File: src/rtl/ro_seq_pkg.sv
// Shared definitions for the RO sample sequencer: FSM encoding and sampling constants.
package ro_seq_pkg;

    typedef enum logic [1:0] {
        IDLE   = 2'd0,
        WARMUP = 2'd1,
        SAMPLE = 2'd2
    } seq_state_t;

    localparam int LANE_BITS     = 3;
    localparam int SAMPLE_PERIOD = 8;
    localparam int RCT_LIMIT     = 4;
    localparam int BYTE_W        = 8;

endpackage

File: src/rtl/ro_byte_fifo.sv
// First-word fall-through byte FIFO; a push into a full FIFO is accepted only
// when a pop happens in the same cycle.
module ro_byte_fifo
    import ro_seq_pkg::*;
#(
    parameter int DEPTH = 4
) (
    input  logic              clk,
    input  logic              rst_n,
    input  logic              push,
    input  logic [BYTE_W-1:0] push_data,
    input  logic              pop,
    output logic [BYTE_W-1:0] head,
    output logic              full,
    output logic              empty
);

    localparam int PTR_W = $clog2(DEPTH);

    logic [BYTE_W-1:0] mem [DEPTH];
    logic [PTR_W-1:0]  wr_ptr;
    logic [PTR_W-1:0]  rd_ptr;
    logic [PTR_W:0]    count;
    logic              do_push;
    logic              do_pop;

    assign empty   = (count == '0);
    assign full    = (count == (PTR_W + 1)'(DEPTH));
    assign do_pop  = pop && !empty;
    assign do_push = push && (!full || do_pop);
    // Head reads as zero while empty so the output is defined straight out of reset.
    assign head    = empty ? '0 : mem[rd_ptr];

    always_ff @(posedge clk) begin
        if (do_push) begin
            mem[wr_ptr] <= push_data;
        end
    end

    always_ff @(posedge clk or posedge rst_n) begin
        if (rst_n) begin
            wr_ptr <= '0;
            rd_ptr <= '0;
            count  <= '0;
        end else begin
            if (do_push) begin
                wr_ptr <= wr_ptr + PTR_W'(1);
            end
            if (do_pop) begin
                rd_ptr <= rd_ptr + PTR_W'(1);
            end
            case ({do_push, do_pop})
                2'b10:   count <= count + (PTR_W + 1)'(1);
                2'b01:   count <= count - (PTR_W + 1)'(1);
                default: count <= count;
            endcase
        end
    end

endmodule

File: src/rtl/ro_sample_sequencer.sv
// Enables both ROs, waits for the XOR buffer to fill, then captures one byte lane
// every SAMPLE_PERIOD clocks into an output FIFO. RO_SEQ_RCT_EN adds a repetition-count health test.
module ro_sample_sequencer
    import ro_seq_pkg::*;
#(
    parameter int FILL_CYCLES = 66,
    parameter int FIFO_DEPTH  = 4,
    parameter int CNT_W       = 8
) (
    input  logic                 clk,
    input  logic                 rst_n,
    input  logic                 start,
    input  logic                 abort,
    input  logic [LANE_BITS-1:0] lane_sel,
    input  logic [CNT_W-1:0]     req_bytes,
    input  logic [BYTE_W-1:0]    buf_data,
    output logic                 ro_activate_1,
    output logic                 ro_activate_2,
    output logic [LANE_BITS-1:0] out_sel,
    output logic [BYTE_W-1:0]    dout,
    output logic                 dout_valid,
    input  logic                 dout_ready,
    output logic                 busy,
    output logic                 overflow,
`ifdef RO_SEQ_RCT_EN
    output logic                 health_fail,
`endif
    output logic [1:0]           fsm_state
);

    // Output handshake: a byte transfers on every clock where dout_valid and
    // dout_ready are both high; dout holds the FIFO head whenever dout_valid is high.

    localparam int WARM_W  = $clog2(FILL_CYCLES + 1);
    localparam int PHASE_W = $clog2(SAMPLE_PERIOD);
    localparam logic [WARM_W-1:0]  WARM_LAST  = WARM_W'(FILL_CYCLES - 1);
    localparam logic [PHASE_W-1:0] PHASE_LAST = PHASE_W'(SAMPLE_PERIOD - 1);

    seq_state_t           state_q;
    seq_state_t           state_d;
    logic [WARM_W-1:0]    warm_cnt;
    logic [PHASE_W-1:0]   phase;
    logic [CNT_W-1:0]     remaining;
    logic                 run_forever;
    logic [LANE_BITS-1:0] out_sel_q;
    logic                 overflow_q;

    logic start_accept;
    logic capture;
    logic push;
    logic drop;
    logic rct_trip;
    logic fifo_full;
    logic fifo_empty;
    logic fifo_pop;

    assign start_accept = (state_q == IDLE) && start && !abort;
    assign capture      = (state_q == SAMPLE) && (phase == PHASE_LAST) && !abort;
    assign fifo_pop     = dout_valid && dout_ready;

`ifdef RO_SEQ_RCT_EN
    localparam int RCT_W = $clog2(RCT_LIMIT + 1);
    localparam logic [RCT_W-1:0] RCT_LAST = RCT_W'(RCT_LIMIT - 1);

    logic [RCT_W-1:0]  rct_cnt;
    logic [BYTE_W-1:0] rct_last;
    logic              health_q;

    // The run counter restarts at zero on each start, so the first capture never matches.
    assign rct_trip    = capture && (rct_cnt == RCT_LAST) && (buf_data == rct_last);
    assign health_fail = health_q;

    always_ff @(posedge clk or posedge rst_n) begin
        if (rst_n) begin
            rct_cnt  <= '0;
            rct_last <= '0;
            health_q <= 1'b0;
        end else begin
            if (start_accept) begin
                rct_cnt  <= '0;
                health_q <= 1'b0;
            end else if (capture) begin
                rct_last <= buf_data;
                if ((rct_cnt != '0) && (buf_data == rct_last)) begin
                    rct_cnt <= rct_cnt + RCT_W'(1);
                end else begin
                    rct_cnt <= RCT_W'(1);
                end
                if (rct_trip) begin
                    health_q <= 1'b1;
                end
            end
        end
    end
`else
    assign rct_trip = 1'b0;
`endif

    always_comb begin
        state_d = state_q;
        push    = 1'b0;
        drop    = 1'b0;
        unique case (state_q)
            IDLE:    if (start) state_d = WARMUP;
            WARMUP:  if (warm_cnt == WARM_LAST) state_d = SAMPLE;
            SAMPLE:  state_d = SAMPLE;
            default: state_d = IDLE;
        endcase
        if (capture) begin
            if (rct_trip) begin
                state_d = IDLE;
            end else if (!fifo_full || fifo_pop) begin
                push = 1'b1;
                if (!run_forever && (remaining == CNT_W'(1))) begin
                    state_d = IDLE;
                end
            end else begin
                drop = 1'b1;
            end
        end
        if (abort) begin
            state_d = IDLE;
        end
    end

    always_ff @(posedge clk or posedge rst_n) begin
        if (rst_n) begin
            state_q     <= IDLE;
            warm_cnt    <= '0;
            phase       <= '0;
            remaining   <= '0;
            run_forever <= 1'b0;
            out_sel_q   <= '0;
            overflow_q  <= 1'b0;
        end else begin
            state_q <= state_d;
            if (start_accept) begin
                out_sel_q   <= lane_sel;
                remaining   <= req_bytes;
                run_forever <= (req_bytes == '0);
                overflow_q  <= 1'b0;
                warm_cnt    <= '0;
            end
            if (state_q == WARMUP) begin
                warm_cnt <= warm_cnt + WARM_W'(1);
                phase    <= '0;
            end
            if (state_q == SAMPLE) begin
                phase <= phase + PHASE_W'(1);
            end
            if (push && !run_forever) begin
                remaining <= remaining - CNT_W'(1);
            end
            if (drop) begin
                overflow_q <= 1'b1;
            end
        end
    end

    ro_byte_fifo #(
        .DEPTH(FIFO_DEPTH)
    ) u_fifo (
        .clk      (clk),
        .rst_n    (rst_n),
        .push     (push),
        .push_data(buf_data),
        .pop      (fifo_pop),
        .head     (dout),
        .full     (fifo_full),
        .empty    (fifo_empty)
    );

    assign dout_valid    = !fifo_empty;
    assign busy          = (state_q != IDLE);
    assign ro_activate_1 = busy;
    assign ro_activate_2 = busy;
    assign out_sel       = out_sel_q;
    assign overflow      = overflow_q;
    assign fsm_state     = state_q;

endmodule

File: config.mk
export PLATFORM = asap7
export DESIGN_NAME = ro_sample_sequencer
export DESIGN_NICKNAME = d
export VERILOG_FILES = /design/src/rtl/ro_seq_pkg.sv /design/src/rtl/ro_byte_fifo.sv /design/src/rtl/ro_sample_sequencer.sv
export SDC_FILE = /design/constraint.sdc
export NUM_CORES = 1
export LEC_CHECK = 0
export BUFFER_PORTS_ARGS = -buffer_cell BUFx2_ASAP7_75t_R
export CORE_MARGIN = 1
export CORE_UTILIZATION = 29
export CORNER = WC
export CTS_CLUSTER_SIZE = 24
export DETAILED_ROUTE_END_ITERATION = 7
export MAX_ROUTING_LAYER = M5
export SLEW_MARGIN = 30
export SYNTH_ARGS = -nofsm -noshare
export SYNTH_HDL_FRONTEND = slang
export SYNTH_HIERARCHICAL = 1
export SYNTH_MINIMUM_KEEP_SIZE = 0
export SYNTH_SLANG_ARGS = --single-unit
File: constraint.sdc
# times in ps, capacitances in fF
create_clock -name clk -period 830 [get_ports clk]
set_input_delay 83 -clock clk [delete_from_list [all_inputs] [get_ports clk]]
set_output_delay 83 -clock clk [all_outputs]
set_load 1 [all_outputs]
File: asap7_excerpts/config.mk
# Some lines of asap7/config.mk
# The design's config.mk overrides what is set with ?=.
export DONT_USE_CELLS          = *x1p*_ASAP7* *xp*_ASAP7*
export DONT_USE_CELLS          += SDF* ICG*
export MIN_ROUTING_LAYER       ?= M2
export MIN_CLK_ROUTING_LAYER   ?= M4
export MAX_ROUTING_LAYER       ?= M7
File: asap7_excerpts/tech.lef
# Some lines of asap7/lef/asap7_tech_1x_201209.lef
LAYER M1
  TYPE ROUTING ;
  DIRECTION VERTICAL ;
  PITCH 0.036 ;
  WIDTH 0.018 ;
END M1
LAYER M2
  TYPE ROUTING ;
  DIRECTION HORIZONTAL ;
  WIDTH 0.018 ;
  PITCH 0.045 0.036 ;
END M2
LAYER M3
  TYPE ROUTING ;
  DIRECTION VERTICAL ;
  PITCH 0.036 ;
  WIDTH 0.018 ;
END M3
LAYER M4
  TYPE ROUTING ;
  DIRECTION HORIZONTAL ;
  PITCH 0.048 ;
  WIDTH 0.024 ;
END M4
LAYER M5
  TYPE ROUTING ;
  DIRECTION VERTICAL ;
  PITCH 0.048 ;
  WIDTH 0.024 ;
END M5
LAYER M6
  TYPE ROUTING ;
  DIRECTION HORIZONTAL ;
  PITCH 0.064 ;
  WIDTH 0.032 ;
END M6
LAYER M7
  TYPE ROUTING ;
  DIRECTION VERTICAL ;
  PITCH 0.064 ;
  WIDTH 0.032 ;
  TYPE ROUTING ;
  DIRECTION VERTICAL ;
END M7
# Some lines of asap7/lef/asap7sc7p5t_28_R_1x_220121a.lef
SITE asap7sc7p5t
  CLASS CORE ;
  SIZE 0.054 BY 0.270 ;
END asap7sc7p5t
File: asap7_excerpts/setRC.tcl
# Some lines of asap7/setRC.tcl
# kohm/um and fF/um, for estimates until the routed wires are extracted.
set_layer_rc -layer M2 -resistance 4.62311E-02 -capacitance 1.84542E-01
set_layer_rc -layer M3 -resistance 3.63251E-02 -capacitance 1.53955E-01
set_layer_rc -layer M4 -resistance 2.03083E-02 -capacitance 1.89434E-01
set_layer_rc -layer M5 -resistance 1.93005E-02 -capacitance 1.71593E-01
set_layer_rc -layer M6 -resistance 1.18619E-02 -capacitance 1.76146E-01
set_layer_rc -layer M7 -resistance 1.25311E-02 -capacitance 1.47030E-01
set_wire_rc -signal -resistance 3.23151E-02 -capacitance 1.73323E-01
set_wire_rc -clock -resistance 5.13971E-02 -capacitance 1.44549E-01
File: asap7_excerpts/cells.lib
/* An excerpt, not the whole library; the values are those that the flow read. Cells: for some kinds
   of gate, the type with the most instances after synthesis (run 1). It also covers part of the
   worst setup path after synthesis (run 1). Delay tables are given for some arcs of that path, cut
   to the rows and columns near its slews and loads. Where several tables fit an arc's edges, the
   slowest sets its delay; tables that set no delay on this path are left out. Further tables are
   examples, with their first few index points only. All files have the units and conditions of the
   first. Other cells, attributes and tables are omitted. */
/* asap7/lib/NLDM/asap7sc7p5t_AO_RVT_SS_nldm_211120.lib.gz */
library (asap7sc7p5t_AO_RVT_SS_nldm_211120) {
  delay_model : table_lookup;
  capacitive_load_unit (1,ff);
  leakage_power_unit : "1pW";
  time_unit : "1ps";
  voltage_unit : "1V";
  input_threshold_pct_fall : 50;
  input_threshold_pct_rise : 50;
  nom_temperature : 100;
  nom_voltage : 0.63;
  output_threshold_pct_fall : 50;
  output_threshold_pct_rise : 50;
  slew_lower_threshold_pct_fall : 10;
  slew_lower_threshold_pct_rise : 10;
  slew_upper_threshold_pct_fall : 90;
  slew_upper_threshold_pct_rise : 90;
  operating_conditions (PVT_0P63V_100C) {
    process : 1;
    temperature : 100;
    voltage : 0.63;
  }
  lu_table_template (delay_template_7x7_x1) {
    variable_1 : input_net_transition;
    variable_2 : total_output_net_capacitance;
  }
  cell (AO21x1_ASAP7_75t_R) {
    area : 0.08748;
    pin (Y) {
      direction : output;
      function : "(A1 * A2) + (B)";
      timing () {
        related_pin : "A2";
        timing_sense : positive_unate;
        timing_type : combinational;
        cell_rise (delay_template_7x7_x1) {
          index_1 ("20, 40, 80");
          index_2 ("2.88, 5.76, 11.52");
          values ( \
            "44.0687, 62.605, 99.4946", \
            "49.6817, 68.3356, 105.252", \
            "57.4692, 76.366, 113.337" \
          );
        }
      }
    }
    pin (A1) {
      direction : input;
      capacitance : 0.514506;
      rise_capacitance : 0.514506;
      fall_capacitance : 0.50706;
    }
    pin (A2) {
      direction : input;
      capacitance : 0.528252;
      rise_capacitance : 0.528014;
      fall_capacitance : 0.528252;
    }
    pin (B) {
      direction : input;
      capacitance : 0.529141;
      rise_capacitance : 0.525341;
      fall_capacitance : 0.529141;
    }
  }
}
/* asap7/lib/NLDM/asap7sc7p5t_INVBUF_RVT_SS_nldm_220122.lib.gz */
library (asap7sc7p5t_INVBUF_RVT_SS_nldm_211120) {
  lu_table_template (delay_template_7x7_x1) {
    variable_1 : input_net_transition;
    variable_2 : total_output_net_capacitance;
  }
  cell (BUFx2_ASAP7_75t_R) {
    area : 0.0729;
    pin (Y) {
      direction : output;
      function : "A";
      timing () {
        related_pin : "A";
        timing_sense : positive_unate;
        timing_type : combinational;
        cell_rise (delay_template_7x7_x1) {
          index_1 ("10, 20, 40, 80");
          index_2 ("2.88, 5.76");
          values ( \
            "31.6256, 41.1868", \
            "35.1704, 44.8399", \
            "41.9959, 51.6744", \
            "52.3365, 62.1418" \
          );
        }
      }
    }
    pin (A) {
      direction : input;
      capacitance : 0.5065;
      rise_capacitance : 0.5065;
      fall_capacitance : 0.506375;
    }
  }
  cell (INVx1_ASAP7_75t_R) {
    area : 0.04374;
    leakage_power () {
      value : 707.158;
    }
    pin (Y) {
      direction : output;
      function : "!A";
      timing () {
        related_pin : "A";
        timing_sense : negative_unate;
        timing_type : combinational;
        cell_fall (delay_template_7x7_x1) {
          index_1 ("20, 40, 80");
          index_2 ("0.72, 1.44");
          values ( \
            "13.3213, 17.2632", \
            "17.9629, 23.5335", \
            "24.2246, 32.2549" \
          );
        }
      }
    }
    pin (A) {
      direction : input;
      capacitance : 0.578766;
      rise_capacitance : 0.578766;
      fall_capacitance : 0.578112;
    }
  }
}
/* asap7/lib/NLDM/asap7sc7p5t_OA_RVT_SS_nldm_211120.lib.gz */
library (asap7sc7p5t_OA_RVT_SS_nldm_211120) {
  lu_table_template (delay_template_7x7_x1) {
    variable_1 : input_net_transition;
    variable_2 : total_output_net_capacitance;
  }
  cell (OA21x2_ASAP7_75t_R) {
    area : 0.10206;
    leakage_power () {
      value : 2495.68;
    }
    pin (Y) {
      direction : output;
      function : "(A1 * B) + (A2 * B)";
      timing () {
        related_pin : "B";
        timing_sense : positive_unate;
        timing_type : combinational;
        when : "(A1 * !A2)";
        cell_rise (delay_template_7x7_x1) {
          index_1 ("20, 40, 80");
          index_2 ("1.44, 2.88, 5.76");
          values ( \
            "35.238, 41.0318, 51.1656", \
            "40.1875, 45.9779, 56.11", \
            "48.4416, 54.4008, 64.7197" \
          );
        }
      }
    }
    pin (A1) {
      direction : input;
      capacitance : 0.513005;
      rise_capacitance : 0.508331;
      fall_capacitance : 0.513005;
    }
    pin (A2) {
      direction : input;
      capacitance : 0.542924;
      rise_capacitance : 0.542924;
      fall_capacitance : 0.542145;
    }
    pin (B) {
      direction : input;
      capacitance : 0.531608;
      rise_capacitance : 0.531608;
      fall_capacitance : 0.525547;
    }
  }
}
/* asap7/lib/NLDM/asap7sc7p5t_SEQ_RVT_SS_nldm_220123.lib */
library (asap7sc7p5t_SEQ_RVT_SS_nldm_220123) {
  lu_table_template (delay_template_7x7) {
    variable_1 : input_net_transition;
    variable_2 : total_output_net_capacitance;
  }
  power_lut_template (passive_power_template_7x1) {
    variable_1 : input_transition_time;
  }
  cell (DFFASRHQNx1_ASAP7_75t_R) {
    area : 0.37908;
    leakage_power () {
      value : 4004.39;
    }
    pin (QN) {
      direction : output;
      function : "IQN";
      timing () {
        related_pin : "CLK";
        timing_sense : non_unate;
        timing_type : rising_edge;
        cell_fall (delay_template_7x7) {
          index_1 ("5, 10");
          index_2 ("2.88, 5.76");
          values ( \
            "103.894, 124.444", \
            "105.75, 126.286" \
          );
        }
      }
    }
    pin (CLK) {
      direction : input;
      capacitance : 0.433982;
      rise_capacitance : 0.433982;
      fall_capacitance : 0.433396;
      internal_power () {
        when : "(!D * !RESETN * !SETN * !QN)";
        rise_power (passive_power_template_7x1) {
          index_1 ("5, 10, 20");
          values ( \
            "0.212268, 0.210696, 0.208206" \
          );
        }
      }
    }
    pin (D) {
      direction : input;
      capacitance : 0.527811;
      rise_capacitance : 0.527811;
      fall_capacitance : 0.521693;
    }
    pin (RESETN) {
      direction : input;
      capacitance : 0.704025;
      rise_capacitance : 0.704025;
      fall_capacitance : 0.701066;
    }
    pin (SETN) {
      direction : input;
      capacitance : 1.02641;
      rise_capacitance : 1.02641;
      fall_capacitance : 1.0259;
    }
    ff (IQN,IQNN) {
      clear : "!SETN";
      clocked_on : "CLK";
      next_state : "!D";
      preset : "!RESETN";
    }
  }
}
/* asap7/lib/NLDM/asap7sc7p5t_SIMPLE_RVT_SS_nldm_211120.lib.gz */
library (asap7sc7p5t_SIMPLE_RVT_SS_nldm_211120) {
  lu_table_template (delay_template_7x7_x1) {
    variable_1 : input_net_transition;
    variable_2 : total_output_net_capacitance;
  }
  cell (AND3x1_ASAP7_75t_R) {
    area : 0.08748;
    pin (Y) {
      direction : output;
      function : "(A * B * C)";
      timing () {
        related_pin : "C";
        timing_sense : positive_unate;
        timing_type : combinational;
        cell_rise (delay_template_7x7_x1) {
          index_1 ("20, 40, 80, 160");
          index_2 ("0.72, 1.44");
          values ( \
            "37.4584, 43.3285", \
            "41.2338, 47.1267", \
            "47.3412, 53.3992", \
            "56.6691, 63.0106" \
          );
        }
      }
    }
    pin (A) {
      direction : input;
      capacitance : 0.548668;
      rise_capacitance : 0.547046;
      fall_capacitance : 0.548668;
    }
    pin (B) {
      direction : input;
      capacitance : 0.511133;
      rise_capacitance : 0.511133;
      fall_capacitance : 0.501984;
    }
    pin (C) {
      direction : input;
      capacitance : 0.510343;
      rise_capacitance : 0.510343;
      fall_capacitance : 0.499426;
    }
  }
  cell (NAND2x1_ASAP7_75t_R) {
    area : 0.08748;
    leakage_power () {
      value : 1019.9;
    }
    pin (Y) {
      direction : output;
      function : "(!A) + (!B)";
      timing () {
        related_pin : "B";
        timing_sense : negative_unate;
        timing_type : combinational;
        cell_rise (delay_template_7x7_x1) {
          index_1 ("20, 40");
          index_2 ("0.72, 1.44, 2.88");
          values ( \
            "17.548, 22.3197, 31.8669", \
            "23.1055, 29.3877, 39.2225" \
          );
        }
      }
    }
    pin (A) {
      direction : input;
      capacitance : 0.924899;
      rise_capacitance : 0.924899;
      fall_capacitance : 0.89242;
    }
    pin (B) {
      direction : input;
      capacitance : 0.924444;
      rise_capacitance : 0.924352;
      fall_capacitance : 0.924444;
    }
  }
}
Use of the excerpt's cells after synthesis (run 1).
Cells by type: NAND2x1 (count 48, area 4.199 um^2); INVx1 (count 44, area 1.925 um^2); OA21x2 (count 37, area 3.776 um^2); DFFASRHQNx1 (count 32, area 12.131 um^2); AND3x1 (count 30, area 2.624 um^2); AO21x1 (count 27, area 2.362 um^2); BUFx2 (count 16, area 1.166 um^2); types not in the excerpt (32) (count 148, area 22.920 um^2); all cells (count 382, area 51.103 um^2).

Worst setup path after synthesis (run 1), arc by arc. OpenSTA, ideal clock, no wires.

Kind: reg-to-reg. Launch clock arrival: 0.0 ps.

Arcs: DFFASRHQNx1 (timing arc CLK->QN, transitions rise->fall, input transition 0.0 ps, fanout 7, load 4.01 fF, cell delay 110.1 ps, arrival at the output 110.1 ps); AND2x2 (timing arc A->Y, transitions fall->fall, input transition 70.7 ps, fanout 4, load 2.77 fF, cell delay 56.1 ps, arrival at the output 166.2 ps); NAND2x1 (timing arc B->Y, transitions fall->rise, input transition 23.5 ps, fanout 2, load 1.02 fF, cell delay 20.6 ps, arrival at the output 186.8 ps); BUFx2 (timing arc A->Y, transitions rise->rise, input transition 26.0 ps, fanout 10, load 5.72 fF, cell delay 46.7 ps, arrival at the output 233.6 ps); INVx1 (timing arc A->Y, transitions rise->fall, input transition 46.1 ps, fanout 1, load 0.58 fF, cell delay 17.7 ps, arrival at the output 251.3 ps); INVx1 (timing arc A->Y, transitions fall->rise, input transition 17.9 ps, fanout 3, load 2.02 fF, cell delay 23.0 ps, arrival at the output 274.3 ps); AO21x1 (timing arc A2->Y, transitions rise->rise, input transition 33.4 ps, fanout 6, load 3.90 fF, cell delay 54.4 ps, arrival at the output 328.7 ps); AND2x2 (timing arc B->Y, transitions rise->rise, input transition 61.2 ps, fanout 1, load 0.51 fF, cell delay 40.3 ps, arrival at the output 369.1 ps); BUFx2 (timing arc A->Y, transitions rise->rise, input transition 13.8 ps, fanout 8, load 5.20 fF, cell delay 40.7 ps, arrival at the output 409.8 ps); AND3x1 (timing arc C->Y, transitions rise->rise, input transition 42.4 ps, fanout 1, load 1.17 fF, cell delay 45.3 ps, arrival at the output 455.0 ps); OAI21x1 (timing arc B->Y, transitions rise->fall, input transition 27.5 ps, fanout 7, load 6.13 fF, cell delay 42.9 ps, arrival at the output 498.0 ps); BUFx3 (timing arc A->Y, transitions fall->fall, input transition 64.7 ps, fanout 10, load 6.19 fF, cell delay 53.7 ps, arrival at the output 551.7 ps); NAND2x1 (timing arc B->Y, transitions fall->rise, input transition 29.3 ps, fanout 1, load 0.53 fF, cell delay 18.7 ps, arrival at the output 570.4 ps); OA21x2 (timing arc B->Y, transitions rise->rise, input transition 26.2 ps, fanout 1, load 0.52 fF, cell delay 33.1 ps, arrival at the output 603.5 ps).

Arrival: 603.5 ps. Required time: 801.8 ps. Slack: 198.3 ps.

==> flow_metrics.py, run 1 <==
metrics = {
    "clock_network": {
        "ctsResizeCount": 0,
        "hold_buffers": 0,
        "cts_sinks": 64,
        "numCtsBuffers": 9,
        "cts_buffer_depth": 2,
        "clkTransAtPathRegs_ps": 36,
        "htree_num_levels": 3,
        "clk_latency_ps": 91,
        "root_buffer": "BUFx4",
        "post-cts-setup-buffer-count": 0,
        "cts_tree": "built",
    },
    "synth": {
        "synthFlopType": "DFFHQNx1",
        "synth.area.top_cells": "DFFASRHQNx1 24%, DFFHQNx1 18%, NAND2x1 8.2%, OA21x2 7.4%, AND3x1 5.1%",
        "synth_cell_types": 39,
        "postSynthCellCount": 382,
        "yosysSeqAreaShare_pct": 42.00,
        "syn_area_sq_um": 51.10,
        "yosysWarningCount": 33,
        "ys_ff_latch": 64,
        "synth_area_per_cell_sq_um": 0.1338,
        "yosysTopAreaCell": "DFFASRHQNx1",
        "synthArstFlopShare_pct": 50.00,
        "synth_top_area_share_pct": 23.74,
    },
    "layout": {
        "mostFrequentLayoutCells": "48 x NAND2x1, 44 x INVx1, 44 x BUFx2",
        "synthToLayoutAreaGrowth_pct": 12.78,
        "n_antenna_cell": 0,
        "final_common_cell": "NAND2x1",
        "multiInputGateArea_sq_um": 24.65,
        "seq_area_sq_um": 21.46,
        "final_nets": 465,
        "fill_cells": 823,
        "finish.utilization_pct": 33.61,
        "final_area_sq_um": 57.63,
        "drive_gt1_share_pct": 33.41,
    },
    "routing": {
        "wl_m3_um": 460,
        "first_pass_iters": 4,
        "wl_m2_um": 411,
        "route.m4.wl_um": 71,
        "top_layer": "M5",
        "vias": 3531,
        "drtAntennaViolNets": 0,
        "drc_errors": 0,
        "wl_um": 963,
        "wl_per_cell_um": 1.777,
        "vias_per_cell": 6.515,
        "initialDrtViolationCount": 88,
    },
    "die": {
        "pin_count": 42,
        "die_area_sq_um": 233.3,
        "core_area_sq_um": 171.5,
        "start_util_pct": 29.80,
        "die_y_um": 15.27,
        "fp.dieW_um": 15.27,
        "rows": 48,
    },
    "min_path": {
        "hold_class": "primary input to asynchronous set/reset pin",
    },
    "grt": {
        "grt_usage_pct": 6.739,
        "grt_max_degree": 34,
        "grt_overflow_total": 0,
        "grt_pass1_vias": 3293,
        "grt_pass1_wl_um": 1560,
    },
    "power_and_ir_drop": {
        "ir_drop_mv": 0.8326,
        "static-leakage-power_uw": 0.6480,
        "clkPwrFrac_pct": 26.5,
        "p_total_uw": 185.6,
        "power_density_mw_per_mm2": 3220,
        "power_switching_share_pct": 33.88,
        "p_comb_share_pct": 30.7,
        "p_int_uw": 122.0,
        "p_switching_uw": 62.86,
        "seq_power_share_pct": 42.8,
    },
    "critical_path": {
        "cp_num_buf_inv": 2,
        "path_max_fanout": 16,
        "slowest_stage": "DFFASRHQNx1",
        "path_cells": "AND2x2, NAND2x1, INVx1, INVx1, AO21x1, AND2x2, AND3x1, OAI21x1, NAND2x1, OA21x2",
        "required_ps": 898,
        "cp-start-kind": "register",
        "cp-end-kind": "register",
        "cp_top_family": "simple AND/OR/NAND/NOR gates",
        "crit_path_max_incr_delay_ps": 145,
        "crit_arrival_ps": 755,
        "critPathKind": "register to register",
    },
    "timing": {
        "slew_violations": 0,
        "hold_viol_final": 0,
        "max-slew-margin-rel_pct": 34.84,
        "fin_setup_tns_ps": 0,
        "fin_skew_ps": 7.061,
        "period_share_pct": 82.68,
        "setup_viol": 0,
        "max_slew.worst_pin.slew_ps": 208.5,
        "rsz0062_at_grt": "no",
        "fin_crit_ps": 686.3,
        "fmax_mhz": 1457,
        "fin_ws_ps": 143.7,
    },
    "status": {
        "status": "complete, no violations",
    },
    "placement": {
        "hpwl_um": 675.1,
        "io_buffer_count": 41,
        "routabilityCongestion": 0.5820,
        "placed_cell_area_sq_um": 55.64,
        "dp_slack_ps": 149.0,
    },
    "job": {
        "maxCapViolCount": 0,
    },
}
==> power by group through the flow <==
stage / logic, uW / clock network (uW) / registers (uW)
6_report: 57.0 / 49.1 / 79.4
3_5_place_dp: 52.8 / 0 / 81.5
2_1_floorplan: 47.6 / 0 / 78.5
4_1_cts: 53.1 / 50.2 / 79.3
5_1_grt: 60.0 / 52.4 / 80.0
3_3_place_gp: 52.4 / 0 / 81.3
==> metal layers <==
layer  up-vias  GRT usage, %
M2        1997         12.18
M5           0         1.144
M7           -             -
M3         136         9.955
M6           0             -
M1        1380             -
M4          18         1.992
==> final timing paths <==
path	slack, ps	startpoint	endpoint	cells after the start
min in group clk	21	req_bytes[2]	remaining[2]$_DFFE_PP0P_	3
worst max register to register	144	u_fifo/count[1]$_DFFE_PP0P_	u_fifo/mem[0][0]$_DFFE_PP_	10
worst min register to register	91	overflow$_DFFE_PP0P_	overflow$_DFFE_PP0P_	1
worst min-delay path	10	rst_n	u_fifo/wr_ptr[1]$_DFFE_PP0P_	2
max in group asynchronous	724	rst_n	remaining[5]$_DFFE_PP0P_	3
worst max-delay path	144	u_fifo/count[1]$_DFFE_PP0P_	u_fifo/mem[0][0]$_DFFE_PP_	10
==> flip-flops by register name, indices dropped and copies added, names as in the netlist <==
name	cells
u_fifo/rd_ptr	2
u_fifo/count	3
u_fifo/mem	32
out_sel	3
remaining	8
u_fifo/wr_ptr	2
overflow	1
warm_cnt	7
run_forever	1
phase	3
fsm_state	2
==> worst reg2reg max path: cells and delay by family, from the launching register on <==
family                 cells  stage delay, ps
DFF                        1             145
AOI/OAI and AO/OA          3             170
and+or+nand+nor            5             293
buffers and inverters      2              57
==> layout make-up <==
class	instances	share of cell area, %
Multi-Input combinational cell	242	42.78
Sequential cell	64	37.24
Timing Repair Buffer	45	6.147
Tap cell	96	4.857
Inverter	47	3.795
Tie cell	32	2.429
Clock buffer	11	2.074
Clock inverter	5	0.6830
==> cells by family (layout without fill, tap and decap cells) <==
group	after synthesis	in the layout	share of synthesized area [%]
flops	64	64	42.00
compound gates	106	106	22.48
xor+xnor	6	6	1.883
other cells	2	32	0.1712
simple gates	130	130	23.88
buf+inv	74	108	9.586
==> metrics by stage <==
step                      hold slack, ps  cells
after global placement             88.75    524
final                              10.01    542
after CTS                          11.78    540
after global routing               11.83    542
after floorplan                    77.51    412
after detailed placement           90.47    524
==> synthesized netlist by cell type, types with 8 or more instances <==
master / instances
AND3x1: 30
OAI21x1: 9
INVx1: 44
DFFASRHQNx1: 32
DFFHQNx1: 32
OA21x2: 37
NAND2x1: 48
OR3x1: 15
OR2x2: 8
BUFx2: 16
AO21x1: 27
OA211x2: 20
AND2x2: 8
(Power assumes the default switching activity.)
==> run 2: changes to the inputs <==
==> constraint.sdc (replaced) <==
# times in ps, capacitances in fF
create_clock -name clk -period 650 [get_ports clk]
set_input_delay 65 -clock clk [delete_from_list [all_inputs] [get_ports clk]]
set_output_delay 65 -clock clk [all_outputs]
set_load 1 [all_outputs]
==> run 2 against run 1 <==
Against the previous run:
- fmax rose by 13%
- global-route usage rose by 0.29 points
- clock skew fell by 0.90 ps
- sequential power rose by 26%
- non-clock buffer count rose by 5
- cell area rose by 0.53%
- critical endpoint is now u_fifo/mem[1][1]$_DFFE_PP_
- highest routed layer unchanged
==> flow_metrics.py, run 2 (synthesis results as in run 1) <==
metrics = {
    "clock_network": {
        "cts_sinks": 64,
        "cts_tree": "built",
        "clk_latency_ps": 91,
        "cts_buffer_depth": 2,
        "post-cts-setup-buffer-count": 0,
        "clkTransAtPathRegs_ps": 32,
        "htree_num_levels": 3,
        "numCtsBuffers": 9,
        "root_buffer": "BUFx4",
    },
    "timing": {
        "max-slew-margin-rel_pct": 34.95,
        "fin_skew_ps": 6.156,
        "period_share_pct": 93.12,
        "hold_viol_final": 0,
        "fin_setup_tns_ps": 0,
        "fin_crit_ps": 605.3,
        "max_slew.worst_pin.slew_ps": 208.2,
        "slew_violations": 0,
        "setup_viol": 0,
        "fmax_mhz": 1652,
        "rsz0062_at_grt": "no",
    },
    "layout": {
        "top_regs": "u_fifo/mem (32), remaining (8), warm_cnt (7)",
        "top_register": "u_fifo/mem",
        "seq_area_sq_um": 21.46,
        "fill_cells": 821,
        "mostFrequentLayoutCells": "48 x NAND2x1, 48 x BUFx2, 44 x INVx1",
        "finish.utilization_pct": 33.79,
        "drive_gt1_share_pct": 34.15,
        "multiInputGateArea_sq_um": 24.65,
        "fin_cells": 547,
        "n_antenna_cell": 0,
        "final_nets": 470,
        "synthToLayoutAreaGrowth_pct": 13.38,
        "largest_reg_flops": 32,
    },
    "die": {
        "rows": 48,
        "die_y_um": 15.27,
        "fp.dieW_um": 15.27,
        "core_area_sq_um": 171.5,
        "die_area_sq_um": 233.3,
        "start_util_pct": 29.80,
        "pin_count": 42,
    },
    "critical_path": {
        "required_ps": 720,
        "timing.rr.end": "u_fifo/mem[1][1]$_DFFE_PP_",
        "path_cells": "AND2x2, NAND2x1, INVx1, INVx1, AO21x1, AND2x2, OA211x2, NAND2x1, AO21x1",
        "slowest_stage": "DFFASRHQNx1",
        "crit_arrival_ps": 676,
        "cp-end-kind": "register",
        "critPathKind": "register to register",
        "crit_path_max_incr_delay_ps": 121,
        "reg2regPathDepth": 9,
        "r2r_setup_slack_ps": 45,
        "path_max_fanout": 19,
        "r2r-start": "u_fifo/count[0]$_DFFE_PP0P_",
        "cp-start-kind": "register",
    },
    "placement": {
        "routabilityCongestion": 0.5884,
        "hpwl_um": 679.1,
        "io_buffer_count": 41,
        "dp_cells": 526,
    },
    "power_and_ir_drop": {
        "power_density_mw_per_mm2": 4081,
        "ir_drop_mv": 0.9378,
        "static-leakage-power_uw": 0.6521,
        "p_total_uw": 236.4,
    },
    "min_path": {
        "holdPathEnd": "fsm_state[0]$_DFF_PP0_",
        "hold_class": "primary input to register",
        "min-delay-start": "abort",
        "hold-path-cell-count": 3,
    },
    "grt": {
        "grt_pass1_vias": 3310,
        "grt_max_degree": 34,
        "grt_usage_pct": 7.030,
        "m4_usage_pct": 2.559,
        "grt_overflow_total": 0,
        "top_usage_layer": "M2",
        "grt_pass1_wl_um": 1584,
        "grt.m2_usage_pct": 12.35,
        "grt_use_m3_pct": 10.03,
    },
    "job": {
        "maxCapViolCount": 0,
    },
    "status": {
        "status": "complete, no violations",
    },
    "routing": {
        "wl_per_cell_um": 1.804,
        "wl_um": 987,
        "drtAntennaViolNets": 0,
        "vias_per_cell": 6.428,
        "first_pass_iters": 4,
        "drc_errors": 0,
        "vias": 3516,
        "initialDrtViolationCount": 130,
    },
}
run 2: cell count changes in the layout (fill, tap and decap cells not counted), sizes merged:
cell  previous run  this run
BUF             56        62
INV             52        51
run 2: final cells by class:
| class | instances | share of cell area, % |
|---|---|---|
| multi-input combinational | 242 | 42.55 |
| sequential | 64 | 37.04 |
| timing repair buffer | 50 | 6.643 |
| tap | 96 | 4.831 |
| inverter | 47 | 3.775 |
| tie | 32 | 2.416 |
| clock buffer | 12 | 2.189 |
| clock inverter | 4 | 0.5536 |
run 2: critical path, delay by kind of cell (launching register included):
family                 cells  cell delay (ps)
DFF                        1              121
and+or+nand+nor            4              212
buffers and inverters      2               36
AOI/OAI and AO/OA          3              210
run 2: timing repair:
item / in CTS / in global routing
hold buffers: 2 / 1
endpoints found under the hold margin: 8 / 1
gates resized for setup: 0 / 0
run 2: worst max-delay path by stage:
stage	start	end	slack, ps	cells after the start
after floorplan	u_fifo/count[0]$_DFFE_PP0P_	u_fifo/mem[0][5]$_DFFE_PP_	18	13
after global placement	u_fifo/count[2]$_DFFE_PP0P_	u_fifo/mem[3][1]$_DFFE_PP_	54	8
after detailed placement	u_fifo/count[0]$_DFFE_PP0P_	u_fifo/mem[3][3]$_DFFE_PP_	52	9
after CTS	u_fifo/count[0]$_DFFE_PP0P_	u_fifo/mem[3][3]$_DFFE_PP_	49	9
after global routing	u_fifo/count[0]$_DFFE_PP0P_	u_fifo/mem[3][0]$_DFFE_PP_	20	9
final	u_fifo/count[0]$_DFFE_PP0P_	u_fifo/mem[1][1]$_DFFE_PP_	45	9
run 2: power by group:
part           total [uW]  internal (uW)  leakage [uW]  switching, uW
logic                73.5           36.9         0.464           36.2
registers             100           90.3         0.163           9.69
clock network        62.7           28.3        0.0255           34.4
total                 236            155         0.652           80.3
run 2: metrics by stage:
| stage | cell area (sq um) | hold slack, ps | worst slack [ps] |
|---|---|---|---|
| detailed placement | 55.78 | 87.34 | 52.49 |
| global route | 57.94 | 3.892 | 19.61 |
| finish | 57.94 | 7.031 | 44.72 |
| CTS | 57.52 | 1.772 | 49.40 |
| global placement | 55.78 | 88.94 | 53.60 |
| floorplan | 52.42 | 59.51 | 18.28 |
run 2: per-layer routing:
| layer | part of all wire, % | wire [um] |
|---|---|---|
| M7 | 0 | 0 |
| M6 | 0 | 0 |
| M5 | 2.6 | 26 |
| M4 | 8.7 | 86 |
| M3 | 47 | 459 |
| M2 | 42 | 414 |
==> run 3: changes to the inputs <==
--- a/config.mk
+++ b/config.mk
@@ -9,6 +9,7 @@
 export CORE_MARGIN = 1
 export CORE_UTILIZATION = 29
 export CORNER = WC
+export CTS_BUF_LIST = BUFx2_ASAP7_75t_R BUFx4_ASAP7_75t_R BUFx8_ASAP7_75t_R
 export CTS_CLUSTER_SIZE = 24
 export DETAILED_ROUTE_END_ITERATION = 7
 export MAX_ROUTING_LAYER = M5
==> run 3 against run 2 <==
Against the previous run:
- die area unchanged
- register-to-register slack lost 3 ps
- utilization hardly changed
- critical path depth is the same
- sequential share of layout area about the same
- first-iteration DRC count decreased by 5.4%
- non-clock buffer count unchanged
- count of clock-buffer cells in the layout decreased by 1
- clock power rose by 3%
- total power grew 0.75%
- combinational power about the same
- critical path type unchanged
==> flow_metrics.py, run 3 (synthesis results as in run 1) <==
metrics = {
    "status": {
        "status": "complete, no violations",
    },
    "clock_network": {
        "cts_buffer_depth": 2,
        "clk_latency_ps": 92,
        "cts_sinks": 64,
        "numCtsBuffers": 9,
        "htree_num_levels": 3,
        "clkTransAtPathRegs_ps": 32,
        "cts_tree": "built",
        "root_buffer": "BUFx4",
    },
    "critical_path": {
        "cp-start-kind": "register",
        "cp_num_buf_inv": 2,
        "critical_path_depth": 9,
        "critPathKind": "register to register",
        "required_ps": 720,
        "cp-end-kind": "register",
        "cp_top_family": "simple AND/OR/NAND/NOR gates",
        "path_max_fanout": 19,
        "crit_arrival_ps": 678,
        "path_cells": "AND2x2, NAND2x1, INVx1, INVx1, AO21x1, AND2x2, OA211x2, NAND2x1, AO21x1",
        "crit_path_max_incr_delay_ps": 121,
        "reg2regPathDepth": 9,
        "slowest_stage": "DFFASRHQNx1",
    },
    "power_and_ir_drop": {
        "static-leakage-power_uw": 0.6537,
        "power_density_mw_per_mm2": 4107,
        "ir_drop_mv": 0.9389,
        "p_total_uw": 238.2,
    },
    "grt": {
        "grt_pass1_wl_um": 1580,
        "grt_usage_pct": 7.006,
        "grt_overflow_total": 0,
        "grt_pass1_vias": 3306,
        "grt_max_degree": 34,
    },
    "timing": {
        "slew_violations": 0,
        "period_share_pct": 93.54,
        "max_slew.worst_pin.slew_ps": 208.0,
        "holdWs_ps": 6.743,
        "setup_viol": 0,
        "fin_ws_ps": 41.97,
        "fin_crit_ps": 608.0,
        "fin_skew_ps": 6.434,
        "rsz0062_at_grt": "no",
        "max-slew-margin-rel_pct": 35.01,
        "fmax_mhz": 1645,
        "hold_viol_final": 0,
        "fin_setup_tns_ps": 0,
    },
    "layout": {
        "mostFrequentLayoutCells": "48 x NAND2x1, 48 x BUFx2, 44 x INVx1",
        "n_antenna_cell": 0,
        "top_register": "u_fifo/mem",
        "fill_cells": 820,
        "final_area_sq_um": 58.00,
        "drive_gt1_share_pct": 34.15,
        "top_regs": "u_fifo/mem (32), remaining (8), warm_cnt (7)",
        "multiInputGateArea_sq_um": 24.65,
        "synthToLayoutAreaGrowth_pct": 13.49,
        "final_nets": 470,
        "seq_area_sq_um": 21.46,
        "largest_reg_flops": 32,
    },
    "routing": {
        "vias": 3524,
        "wl_per_cell_um": 1.803,
        "first_pass_iters": 4,
        "wl_um": 986,
        "drtAntennaViolNets": 0,
        "initialDrtViolationCount": 123,
        "drc_errors": 0,
        "vias_per_cell": 6.442,
    },
    "job": {
        "maxCapViolCount": 0,
    },
    "die": {
        "start_util_pct": 29.80,
        "fp.dieW_um": 15.27,
        "die_y_um": 15.27,
        "pin_count": 42,
        "rows": 48,
        "core_area_sq_um": 171.5,
        "die_area_sq_um": 233.3,
    },
    "placement": {
        "placed_cell_area_sq_um": 55.78,
        "hpwl_um": 679.1,
        "dp_slack_ps": 52.49,
        "routabilityCongestion": 0.5884,
        "io_buffer_count": 41,
    },
    "min_path": {
        "hold_class": "primary input to register",
        "hold-path-cell-count": 3,
    },
}
[run 3: cell types whose count changed in the layout (fill, tap and decap cells not counted)]
cell | before | now
BUFx8 | 0 | 2
INVx2 | 2 | 3
BUFx4f | 3 | 0
[run 3: path summary, 6_finish.rpt]
check	from	endpoint	slack (ps)
max	u_fifo/count[0]$_DFFE_PP0P_	u_fifo/mem[1][1]$_DFFE_PP_	42
min	abort	fsm_state[0]$_DFF_PP0_	7
max reg2reg	u_fifo/count[0]$_DFFE_PP0P_	u_fifo/mem[1][1]$_DFFE_PP_	42
min reg2reg	overflow$_DFFE_PP0P_	overflow$_DFFE_PP0P_	87
max in group asynchronous	rst_n	out_sel[0]$_DFFE_PP0P_	539
min in group asynchronous	rst_n	u_fifo/rd_ptr[0]$_DFFE_PP0P_	17
[run 3: metrics by stage]
| stage | cells | utilization [%] |
|---|---|---|
| 2_1_floorplan | 412 | - |
| 3_3_place_gp | 526 | 32.53 |
| 3_5_place_dp | 526 | 32.53 |
| 4_1_cts | 544 | 33.58 |
| 5_1_grt | 547 | 33.83 |
| 6_report | 547 | 33.83 |
[run 3: cell type report]
cell class | count | area share, %
Sequential cell | 64 | 37.00
Inverter | 47 | 3.771
Clock buffer | 11 | 2.187
Multi-Input combinational cell | 242 | 42.51
Tie cell | 32 | 2.413
Timing Repair Buffer | 50 | 6.637
Tap cell | 96 | 4.827
Clock inverter | 5 | 0.6536
[run 3: per-layer routing]
metal / vias up / global-route usage (%) / wire (um) / part of all wire, %
M7: - / - / 0 / 0
M6: 0 / - / 0 / 0
M5: 0 / 1.573 / 26 / 2.6
M4: 22 / 2.559 / 86 / 8.7
M3: 161 / 9.968 / 460 / 47
M2: 1951 / 12.34 / 413 / 42
M1: 1390 / - / - / -
[run 3: timing repair]
item	in CTS	in global routing
endpoints found under the hold margin	8	1
resized for setup	0	0
setup endpoints to repair	0	0
hold buffers	2	1
setup buffers	0	0
[run 3: power breakdown]
part	switching (uW)	internal, uW	leakage [uW]
Sequential	9.74	90.4	0.163
Combinational	36.2	36.9	0.464
Clock	34.3	30.1	0.0271
[run 3: tightest hold or removal path, delay by kind of cell]
kind                   cells  cell delay, ps
and+or+nand+nor            2              34
buffers and inverters      1              23
